`src/rtl/alsu_cmd_sequencer.sv`:
```
// ALSU command sequencer: FIFO-buffered command feeder with per-command repeat.
// Optional write-port command checking is enabled by defining ALSU_SEQ_CHECK_EN.
module alsu_cmd_sequencer #(
   parameter int FIFO_DEPTH = 4,
   parameter int REP_W      = 4
) (
   input  logic              clk,
   input  logic              rst,
   input  logic              cmd_valid,
   output logic              cmd_ready,
   input  logic [REP_W+15:0] cmd_data,
   output logic [2:0]        opcode,
   output logic [2:0]        A,
   output logic [2:0]        B,
   output logic              cin,
   output logic              serial_in,
   output logic              direction,
   output logic              red_op_A,
   output logic              red_op_B,
   output logic              bypass_A,
   output logic              bypass_B,
   output logic              issue,
   output logic              busy,
   output logic              err
);

   localparam int PW = $clog2(FIFO_DEPTH);
   localparam int CW = REP_W + 16;

   typedef enum logic {
      S_IDLE,
      S_ISSUE
   } state_t;

   state_t           r_state;
   state_t           w_state_nxt;
   logic [CW-1:0]    r_mem [FIFO_DEPTH];
   logic [PW:0]      r_wptr;
   logic [PW:0]      r_rptr;
   logic [15:0]      r_cmd;
   logic [REP_W-1:0] r_rep_cnt;
   logic [CW-1:0]    w_head;
   logic             w_empty;
   logic             w_full;
   logic             w_acc;
   logic             w_reject;
   logic             w_wr;
   logic             w_pop;
   logic             w_dec;
   logic             w_clear;

   // Extra wrap bit distinguishes full from empty when the low bits match
   assign w_empty   = (r_wptr == r_rptr);
   assign w_full    = (r_wptr[PW] != r_rptr[PW]) &&
                      (r_wptr[PW-1:0] == r_rptr[PW-1:0]);
   assign cmd_ready = !w_full;
   assign w_acc     = cmd_valid && !w_full;
   assign w_head    = r_mem[r_rptr[PW-1:0]];

`ifdef ALSU_SEQ_CHECK_EN
   logic r_err;

   assign w_reject = (cmd_data[15:14] == 2'b11) ||
                     ((cmd_data[3] | cmd_data[2]) &&
                      (cmd_data[15:13] > 3'd1));

   always_ff @(posedge clk or posedge rst) begin
      if (rst) r_err <= 1'b0;
      else     r_err <= w_acc && w_reject;
   end

   assign err = r_err;
`else
   assign w_reject = 1'b0;
   assign err      = 1'b0;
`endif

   assign w_wr = w_acc && !w_reject;

   always_ff @(posedge clk) begin
      if (w_wr) r_mem[r_wptr[PW-1:0]] <= cmd_data;
   end

   always_ff @(posedge clk or posedge rst) begin
      if (rst) begin
         r_wptr <= '0;
         r_rptr <= '0;
      end else begin
         if (w_wr)  r_wptr <= r_wptr + (PW+1)'(1);
         if (w_pop) r_rptr <= r_rptr + (PW+1)'(1);
      end
   end

   always_ff @(posedge clk or posedge rst) begin
      if (rst) r_state <= S_IDLE;
      else     r_state <= w_state_nxt;
   end

   always_comb begin
      w_state_nxt = r_state;
      w_pop       = 1'b0;
      w_dec       = 1'b0;
      w_clear     = 1'b0;
      unique case (r_state)
         S_IDLE: begin
            if (!w_empty) begin
               w_pop       = 1'b1;
               w_state_nxt = S_ISSUE;
            end
         end
         S_ISSUE: begin
            if (r_rep_cnt != '0) begin
               w_dec = 1'b1;
            end else if (!w_empty) begin
               w_pop = 1'b1;
            end else begin
               w_clear     = 1'b1;
               w_state_nxt = S_IDLE;
            end
         end
         default: w_state_nxt = S_IDLE;
      endcase
   end

   // Output fields are held registered; clearing them yields the NOP vector
   always_ff @(posedge clk or posedge rst) begin
      if (rst) begin
         r_cmd     <= '0;
         r_rep_cnt <= '0;
      end else if (w_pop) begin
         r_cmd     <= w_head[15:0];
         r_rep_cnt <= w_head[CW-1:16];
      end else if (w_dec) begin
         r_rep_cnt <= r_rep_cnt - REP_W'(1);
      end else if (w_clear) begin
         r_cmd     <= '0;
         r_rep_cnt <= '0;
      end
   end

   assign {opcode, A, B, cin, serial_in, direction,
           red_op_A, red_op_B, bypass_A, bypass_B} = r_cmd;

   assign issue = (r_state == S_ISSUE);
   assign busy  = !w_empty || issue;

endmodule

```
`config.mk`:
```
export PLATFORM = asap7
export DESIGN_NAME = alsu_cmd_sequencer
export DESIGN_NICKNAME = d
export VERILOG_FILES = /design/src/rtl/alsu_cmd_sequencer.sv
export SDC_FILE = /design/constraint.sdc
export NUM_CORES = 1
export LEC_CHECK = 0
export BUFFER_PORTS_ARGS = -buffer_cell BUFx3_ASAP7_75t_R
export CAP_MARGIN = 15
export CORE_MARGIN = 0.75
export CORE_UTILIZATION = 60
export CORNER = BC
export CTS_CLUSTER_SIZE = 30
export DETAILED_ROUTE_END_ITERATION = 6
export GPL_ROUTABILITY_DRIVEN = 0
export PLACE_DENSITY_LB_ADDON = 0.25
export SLEW_MARGIN = 5
export SYNTH_ARGS = -nofsm -noshare
export SYNTH_HDL_FRONTEND = slang
export SYNTH_SLANG_ARGS = --single-unit
```
`constraint.sdc`:
```
# times in ps, capacitances in fF
create_clock -name clk -period 260 [get_ports clk]
set_clock_uncertainty 10 [all_clocks]
set_input_delay 13 -clock clk [delete_from_list [all_inputs] [get_ports clk]]
set_output_delay 13 -clock clk [all_outputs]
set_load 5 [all_outputs]
```
Yosys cells after proc, flatten, opt, wreduce, memory -nomap -nowiden
Memories as Yosys holds them, arrays and structs flattened. Index checks and enable logic that the tools add are counted.

Word-level logic and storage cells: 41. Register bits after elaboration: 27. Bits in writable memories: 80. Memories: 1. Output and inout bits: 20. Input bits: 23.

Memory list: r_mem (depth 4, bits a word 20, rd ports 1, clocked after Yosys merged registers in 0, wr ports 1, line 37) `logic [CW-1:0] r_mem [FIFO_DEPTH];`.

Reductions and logical operators: 9. Add/sub/neg operators: 3. Bitwise logic cells: 1. Equality and inequality tests: 4. Multiplexer cells: 18.

Operators with widths (count): 16-bit 2-to-1 mux (3); 4-bit 2-to-1 mux (3); 1-bit 2-to-1 mux (10); 3-bit by 1-bit adder with 3-bit output (second input constant) (2); 1-bit case mux with 2 select lines (2); 4-bit nonzero test (1); 4-bit by 1-bit subtractor with 4-bit output (second input constant) (1); 3-bit == test (1); 3-bit nonzero test (1); 2-bit == test (1); 1-bit logical AND (2); 1-bit zero test (2); 2-bit inequality test (second input constant) (1); 2-bit AND reduction (1); 2-bit nonzero test (1); 1-bit logical OR (1); 1-bit inequality test (1); 1-bit inverter (1).

Depth between registers and ports, before layout
Gate-level depths: netlist of run 1.

Word-level depth: 7. Mapped depth: 8. Gate-level depth less buffers: 4.

Least setup slack after synthesis of run 1
No wires, ideal clock.

Path kind: register to register. Start: register r_rptr[0]. End: memory r_mem[3][0] (netlist bit). Stages on the path, launching flop included: 8. Slack: 58.4 ps. Buffers on the path: 3. Library setup time: 11.5 ps. Clock period less this slack: 201.6 ps. Required time: 238.5 ps. Arrival: 180.1 ps. Cells stage by stage: DFFASRHQNx1 -> XOR2x2 -> OA31x2 -> BUFx6f -> AND3x1 -> BUFx6f -> BUFx12f -> OAI22x1.

Cells in the longest elaborated chain, start to end: 6.

Ends and longest elaborated chain: start, declared (line 39) `logic [PW:0] r_rptr;`; start signal, assigned (line 90) `if (w_pop) r_rptr <= r_rptr + (PW+1)'(1);`; 2-bit == test (line 55) `(r_wptr[PW-1:0] == r_rptr[PW-1:0]);`; 1-bit logical AND (line 54) `assign w_full = (r_wptr[PW] != r_rptr[PW]) &&`; 1-bit zero test (line 57) `assign w_acc = cmd_valid && !w_full;`; 1-bit logical AND (line 57); 1-bit 2-to-1 mux (line 81) `if (w_wr) r_mem[r_wptr[PW-1:0]] <= cmd_data;`; 1-bit 2-to-1 mux (not written as such) (line 81); end, declared (line 37).

No other way between the ends.

Final worst setup path of run 1
Start: register r_rptr[0]. End: register r_cmd[9].

Cells in the longest elaborated chain, start to end: 6. Elaborated cells between the ends (all ways): 12. Those cells by class: eq/ne (2); mux (7); reduce/logical (2); memory (1).

Ends and longest elaborated chain: 3-bit == test (line 53) `assign w_empty = (r_wptr == r_rptr);`; 1-bit 2-to-1 mux, on equally long branches (line 106, 114); 1-bit 2-to-1 mux (line 112) `if (r_rep_cnt != '0) begin`; 1-bit case mux with 2 select lines or 1-bit 2-to-1 mux (tied branches) (line 104) `unique case (r_state)`; 2-bit inequality test (no line) or 2-bit nonzero test (tied branches); 2-bit AND reduction (no line); end signal, assigned (line 131) `r_cmd <= w_head[15:0];`; end, declared (line 40) `logic [15:0] r_cmd;`.

Several ways; a longest one is shown, not always the timed one. A chain may end at the register's enable or synchronous reset.

==> flow_summary.ini, run 1 <==
[status]
outcome = finished clean

[synth]
yosysSeqAreaShare_pct = 45.11
synthesis.area_um2 = 74.40
ys_ff_latch = 107
ys_async_sr_fraction_pct = 25.23
synth.avg_cell_area_um2 = 0.1324
synthFlopType = DFFHQNx1
postSynthCellCount = 562
synth.distinct_cells = 29
yosysWarningCount = 1

[route]
post_drt_via_cell_ratio = 6.773
routed_wl_um = 1424
antenna_left = 0
drc_errors = 0
firstDrtPassIters = 4
vias = 5290
drt-initial-drc-count = 113
wire_per_inst_um = 1.823

[clock_tree]
path_clk_slew_ps = 22
clk_latency_ps = 50
htreeDepth = 3
cts_sinks = 107
postCtsSetupBuffers = 0
numCtsBuffers = 9
clockRootBuffer = BUFx4
clock_path_buffers = 2
cts_tree = built
cts.repair.resized = 0

[die]
die_h_um = 12.64
die_area_um2 = 159.6
initial_core_util_pct = 60.42
fp-row-count = 41
boundaryPins = 43
core_um2 = 123.1
die_w_um = 12.64

[finish]
syn2layout_area_growth_pct = 18.30
seqCellArea_um2 = 33.56
layout_commonest_cell = INVx1
final_cell_mix = 85 x INVx1, 83 x BUFx2, 80 x DFFHQNx1
finalNetCount = 717
n_antenna_cell = 0
fill_cells = 599
multi_input_comb_area_um2 = 32.86
layout-drive-gt1-share_pct = 28.76

[placed_design]
dp_hpwl_um = 939.9
portBuffers = 41

[sta]
fmax_mhz = 4220
finalSetupViolCount = 0
period_share_pct = 91.14
timing.hold.ws_ps = 0.4835
slew_violations = 0
finalSetupTns_ps = 0
maxSlewHeadroom_pct = 48.61
worstMarginPinSlew_ps = 164.5
rsz0062_at_grt = no
fin_crit_ps = 237.0
hold_viol = 0

[grt]
grt.total_usage_pct = 11.22
overflow = 0
grt_max_degree = 83
grt_pass1_vias = 4970
grt_pass1_wl_um = 2340

[power_and_ir_drop]
p_total_uw = 3720
peakVddDrop_mv = 23.80
powerDensity_nw_per_um2 = 42260
power.leakage_uw = 0.04913

[setup_path]
cp-start-kind = register
arrival_ps = 272
cp-end-kind = register
crit_fanout = 23
worstSetupPathType = register to register
critical_path_required_ps = 295

[min_path]
hold_class = primary input to async pin

[job]
maxCapViolations = 0
logic make-up after synthesis:
logic type | count (synthesis) | synth area share (%)
and+or+nand+nor | 147 | 17.46
DFF | 107 | 45.11
other | 2 | 0.1176
xor gates and xnor gates | 10 | 2.175
AOI/OAI and AO/OA | 164 | 24.46
buffers and inverters | 132 | 10.68
flip-flops by register name, summed over array words and instances, names as in the netlist:
register   flops
r_mem         80
r_wptr         3
r_cmd         16
r_rep_cnt      4
issue          1
r_rptr         3
layer usage:
metal,part of all wire (%),wire (um),track usage (%),up-vias
M1,-,-,-,2118
M2,39,557,26.96,2814
M3,48,688,22.26,326
M4,11,156,3.621,32
M5,1.5,21,2.075,0
M6,0,0,0,0
M7,0,0,0,-
final timing paths:
check                        startpoint      endpoint  slack [ps]  depth (start not counted)
min reg2reg                r_mem[3][18]  r_mem[3][18]          26                          1
max in group asynchronous           rst     r_cmd[11]         210                          3
max                           r_rptr[0]      r_cmd[9]          23                          5
max reg2reg                   r_rptr[0]      r_cmd[9]          23                          5
min                                 rst      r_cmd[2]         0.5                          3
min in group clk              cmd_valid     r_wptr[1]           3                          4
cell usage after synthesis, types with 2 or more instances:
| library cell | n | area share, % |
|---|---|---|
| BUFx2 | 36 | 3.5 |
| DFFASRHQNx1 | 27 | 14 |
| XOR2x2 | 3 | 0.65 |
| BUFx3 | 4 | 0.47 |
| NAND2x1 | 67 | 7.9 |
| XNOR2x2 | 6 | 1.3 |
| BUFx6f | 5 | 0.98 |
| AO221x1 | 2 | 0.39 |
| OR3x1 | 5 | 0.59 |
| INVx1 | 85 | 5.0 |
| NOR2x1 | 20 | 2.4 |
| AO32x1 | 18 | 2.8 |
| DFFHQNx1 | 80 | 31 |
| AO21x1 | 77 | 9.1 |
| OAI22x1 | 40 | 7.8 |
| BUFx12f | 2 | 0.71 |
| AND2x2 | 5 | 0.59 |
| OA211x2 | 25 | 3.9 |
| AND3x1 | 45 | 5.3 |
per-stage QoR:
stage / setup WS [ps] / util (%) / instance area, um^2 / instances
finish: 23.04 / 71.48 / 88.02 / 781
global route: 16.16 / 71.48 / 88.02 / 781
CTS: 23.98 / 71.48 / 88.02 / 781
detailed placement: 30.15 / 64.56 / 79.50 / 684
global placement: 31.82 / 64.56 / 79.50 / 684
floorplan: 58.39 / - / 75.54 / 588
power breakdown:
group | total, uW | internal [uW] | switching [uW]
Clock | 470 | 264 | 206
Combinational | 1890 | 877 | 1010
Sequential | 1360 | 1150 | 207
layout make-up:
class / instances / area share, %
inverter: 85 / 4.224
tap: 82 / 2.717
sequential: 107 / 38.13
tie: 28 / 1.391
timing repair buffer: 142 / 13.24
multi-input combinational: 321 / 37.34
clock buffer: 16 / 2.965
repair_timing:
action                                  CTS  global route
endpoints found under the setup margin    0             0
hold endpoints to repair                107             0
hold buffers                             81             0
critical path, cell delays in order (launching register included):
cell and delay [ps]:
DFFASRHQNx1 47, BUFx3 31, INVx1 47, OA211x2 49
AO21x1 20, AO32x1 24
Note: power is estimated with default switching activity, not from simulation.
==> inputs of run 2 (changes only) <==
--- a/config.mk
+++ b/config.mk
@@ -8,7 +8,7 @@
 export BUFFER_PORTS_ARGS = -buffer_cell BUFx3_ASAP7_75t_R
 export CAP_MARGIN = 15
 export CORE_MARGIN = 0.75
-export CORE_UTILIZATION = 60
+export CORE_UTILIZATION = 40
 export CORNER = BC
 export CTS_CLUSTER_SIZE = 30
 export DETAILED_ROUTE_END_ITERATION = 6
==> flow_summary.ini, run 2 (synthesis results as in run 1) <==
[sta]
rsz0062_at_grt = no
period_share_pct = 93.09
fmax_mhz = 4132
finalSetupViolCount = 0
worstMarginPinSlew_ps = 169.5
timing.hold.ws_ps = 3.669
slew_violations = 0
finalSetupTns_ps = 0
fin_crit_ps = 242.0
maxSlewHeadroom_pct = 47.02
hold_viol = 0

[finish]
largest_reg_flops = 80
finalNetCount = 717
fill_cells = 960
final_area_um2 = 87.19
layout-drive-gt1-share_pct = 28.65
syn2layout_area_growth_pct = 17.19
final_cell_mix = 85 x INVx1, 81 x BUFx2, 80 x DFFHQNx1
layout_commonest_cell = INVx1
n_antenna_cell = 0
fin_util_pct = 47.46

[grt]
grt_pass1_vias = 4823
overflow = 0
grt_pass1_wl_um = 2347
grt_util_m3_pct = 14.64
grt_max_degree = 83
top_usage_layer = M2
grt.total_usage_pct = 8.036
grt_use_m2_pct = 21.01
use_m4_pct = 1.601

[power_and_ir_drop]
peakVddDrop_mv = 11.39
powerDensity_nw_per_um2 = 40760
power.leakage_uw = 0.04760

[setup_path]
crit_fanout = 29
critPathLaunch = r_wptr[0]
worstSetupPathType = register to register
r2r_slack_ps = 18
reg2reg_from = r_wptr[0]
cp-start-kind = register
arrival_ps = 274
critical_path_required_ps = 292
cp-end-kind = register

[clock_tree]
numCtsBuffers = 9
postCtsSetupBuffers = 0
path_clk_slew_ps = 22
cts.repair.resized = 0
cts_tree = built
clockRootBuffer = BUFx4
cts_sinks = 107
htreeDepth = 3
clk_latency_ps = 51
clock_path_buffers = 2

[route]
routed_wl_um = 1495
post_drt_via_cell_ratio = 6.704
antenna_left = 0
m3_length_um = 677
wire_per_inst_um = 1.873
route.m4.wl_um = 139
m2_length_um = 643
drc_errors = 0
drt-initial-drc-count = 223
firstDrtPassIters = 4
vias = 5350

[die]
initial_core_util_pct = 40.50
die_w_um = 15.14
die_area_um2 = 229.2
core_um2 = 183.7
boundaryPins = 43
die_h_um = 15.14
fp-row-count = 50

[min_path]
hold_class = primary input to async pin

[placed_design]
dp_hpwl_um = 1015
place_area_um2 = 79.80
portBuffers = 41

[status]
outcome = finished clean

[job]
maxCapViolations = 0
run 2: changes by cell type in the layout (fill, tap and decap cells not counted):
cell / delta
BUFx24: -3
BUFx6f: -4
INVx6: +1
BUFx2: -2
INVx3: +3
BUFx3: +4
run 2: timing repair:
item,in CTS,in global routing
endpoints found under the setup margin,0,0
hold buffers,81,0
hold endpoints to repair,107,0
run 2: final cells by class:
| class | count | area, um^2 | share of cell area, % |
|---|---|---|---|
| Sequential cell | 107 | 33.56 | 38.50 |
| Multi-Input combinational cell | 321 | 32.86 | 37.69 |
| Timing Repair Buffer | 142 | 11.42 | 13.09 |
| Inverter | 85 | 3.718 | 4.264 |
| Tap cell | 100 | 2.916 | 3.344 |
| Tie cell | 28 | 1.225 | 1.405 |
| Clock buffer | 11 | 1.152 | 1.321 |
| Clock inverter | 4 | 0.3353 | 0.3846 |
run 2: critical path: stages, from the launching register on:
cell	delay (ps)
DFFASRHQNx1	58
XOR2x2	34
OA31x2	26
BUFx3	29
NAND2x1	22
BUFx3	24
AO21x1	17
run 2: final timing paths:
kind,end,cells after the start
max,r_mem[2][16],6
min,r_cmd[6],3
min reg2reg,r_mem[3][19],1
min in group clk,r_mem[3][12],6
max reg2reg,r_mem[2][16],6
max in group asynchronous,r_rep_cnt[0],3
run 2: through the flow:
stage	worst slack, ps	std cells	power [uW]
final	17.97	798	3554
after CTS	22.20	798	3551
after global routing	14.68	798	3672
after global placement	28.27	702	3173
after detailed placement	24.10	702	3195
after floorplan	58.39	588	2991
run 2: routing by layer:
metal  vias up  share of wire, %
M1        2117                 -
M2        2910                43
M3         274                45
M4          49               9.3
M5           0               2.3
M6           0                 0
M7           -                 0
run 2: power breakdown:
group / switching [uW] / internal, uW
Sequential: 203 / 1150
Combinational: 1010 / 868
Clock: 211 / 112
==> inputs of run 3 (changes only) <==
--- a/config.mk
+++ b/config.mk
@@ -7,6 +7,8 @@
 export LEC_CHECK = 0
 export BUFFER_PORTS_ARGS = -buffer_cell BUFx3_ASAP7_75t_R
 export CAP_MARGIN = 15
+export CELL_PAD_IN_SITES_DETAIL_PLACEMENT = 1
+export CELL_PAD_IN_SITES_GLOBAL_PLACEMENT = 2
 export CORE_MARGIN = 0.75
 export CORE_UTILIZATION = 40
 export CORNER = BC
==> flow_summary.ini, run 3 (synthesis results as in run 1) <==
[status]
outcome = finished clean

[power_and_ir_drop]
powerDensity_nw_per_um2 = 40810
pwr-share-comb_pct = 53.1
intPower_uw = 2120
p_sw_share_pct = 40.26
peakVddDrop_mv = 11.17
power_switching_uw = 1429
power.share.clock_pct = 8.7
p_total_uw = 3549
seqPwrFrac_pct = 38.2
power.leakage_uw = 0.04733

[sta]
worstMarginPinSlew_ps = 173.1
fin_crit_ps = 244.6
rsz0062_at_grt = no
period_share_pct = 94.09
maxSlewHeadroom_pct = 45.91
fmax_mhz = 4088
finalSetupTns_ps = 0
slew_violations = 0
hold_viol = 0
finalSetupViolCount = 0
fin_ws_ps = 15.38

[finish]
fin_util_pct = 47.33
fill_cells = 1250
layout-drive-gt1-share_pct = 28.30
final_area_um2 = 86.96
n_antenna_cell = 0
largest_reg_flops = 80
syn2layout_area_growth_pct = 16.87
final_cell_mix = 86 x INVx1, 84 x BUFx2, 80 x DFFHQNx1
layout_commonest_cell = INVx1
finalNetCount = 714

[route]
drc_errors = 0
routed_wl_um = 1618
route.m4.wl_um = 110
antenna_left = 0
firstDrtPassIters = 3
routed.top_layer = M5
m2_length_um = 742
drt-initial-drc-count = 160
vias = 5382
wire_per_inst_um = 2.033
post_drt_via_cell_ratio = 6.761
m3_length_um = 724

[setup_path]
r2r_cells = 5
crit_fanout = 23
worstSetupPathType = register to register
cp-start-kind = register
reg2reg_to = r_cmd[12]
r2r_slack_ps = 15
critical_path_required_ps = 295
reg2reg_from = r_rptr[0]
arrival_ps = 280
critPathLaunch = r_rptr[0]
endpoint = r_cmd[12]
cp-end-kind = register

[die]
die_h_um = 15.14
die_area_um2 = 229.2
core_um2 = 183.7
fp-row-count = 50
boundaryPins = 43
die_w_um = 15.14
initial_core_util_pct = 40.50

[clock_tree]
htreeDepth = 3
clock_path_buffers = 2
cts_tree = built
cts_sinks = 107
cts.repair.resized = 0
numCtsBuffers = 9
clk_latency_ps = 49
clockRootBuffer = BUFx4
path_clk_slew_ps = 22

[grt]
grt_pass1_wl_um = 2527
grt.total_usage_pct = 8.784
overflow = 0
grt_pass1_vias = 5123
grt_max_degree = 83

[placed_design]
place_area_um2 = 79.65
portBuffers = 41
dp_hpwl_um = 1064
place_ws_ps = 19.64

[min_path]
hold_class = primary input to async pin

[job]
maxCapViolations = 0
## run 3: final cells by class
| type | instances | area, um^2 | share of cell area [%] |
|---|---|---|---|
| Clock buffer | 12 | 1.137 | 1.308 |
| Clock inverter | 4 | 0.2624 | 0.3018 |
| Inverter | 85 | 3.718 | 4.276 |
| Multi-Input combinational cell | 321 | 32.86 | 37.79 |
| Sequential cell | 107 | 33.56 | 38.60 |
| Tap cell | 100 | 2.916 | 3.353 |
| Tie cell | 28 | 1.225 | 1.408 |
| Timing Repair Buffer | 139 | 11.27 | 12.96 |
## run 3: metal layers
metal / global-route usage [%] / vias up
M1: - / 2112
M2: 22.71 / 2991
M3: 16.33 / 243
M4: 1.479 / 36
M5: 2.539 / 0
M6: 0 / 0
M7: 0 / -
## run 3: stage by stage
| stage | hold slack, ps | cells |
|---|---|---|
| 3_5_place_dp | 21.63 | 699 |
| 2_1_floorplan | 5.870 | 588 |
| 6_report | 2.658 | 796 |
| 4_1_cts | 3.284 | 796 |
| 5_1_grt | 4.185 | 796 |
| 3_3_place_gp | 21.61 | 699 |
## run 3: power by group through the flow
stage	clock network (uW)	logic, uW	registers [uW]
2_1_floorplan	0	1630	1360
3_3_place_gp	0	1800	1380
3_5_place_dp	0	1820	1380
4_1_cts	313	1880	1360
5_1_grt	327	1970	1370
6_report	308	1890	1360
## run 3: worst min path at each step
| stage | from | end | depth (start not counted) |
|---|---|---|---|
| finish | rst | r_cmd[2] | 3 |
| global route | cmd_data[11] | r_mem[3][11] | 6 |
| CTS | cmd_data[4] | r_mem[1][4] | 6 |
| detailed placement | cmd_data[3] | r_mem[1][3] | 3 |
| global placement | cmd_data[4] | r_mem[3][4] | 3 |
| floorplan | cmd_data[0] | r_mem[3][0] | 2 |
## run 3: critical path, cell delays in order, from the launching register on
cell	delay [ps]
DFFASRHQNx1	49
BUFx3	32
INVx1	49
OA211x2	51
AO21x1	18
AO32x1	24
## run 3: repair_timing
action	CTS	global route
hold buffers	81	0
setup buffers	0	0
endpoints found under the hold margin	107	0
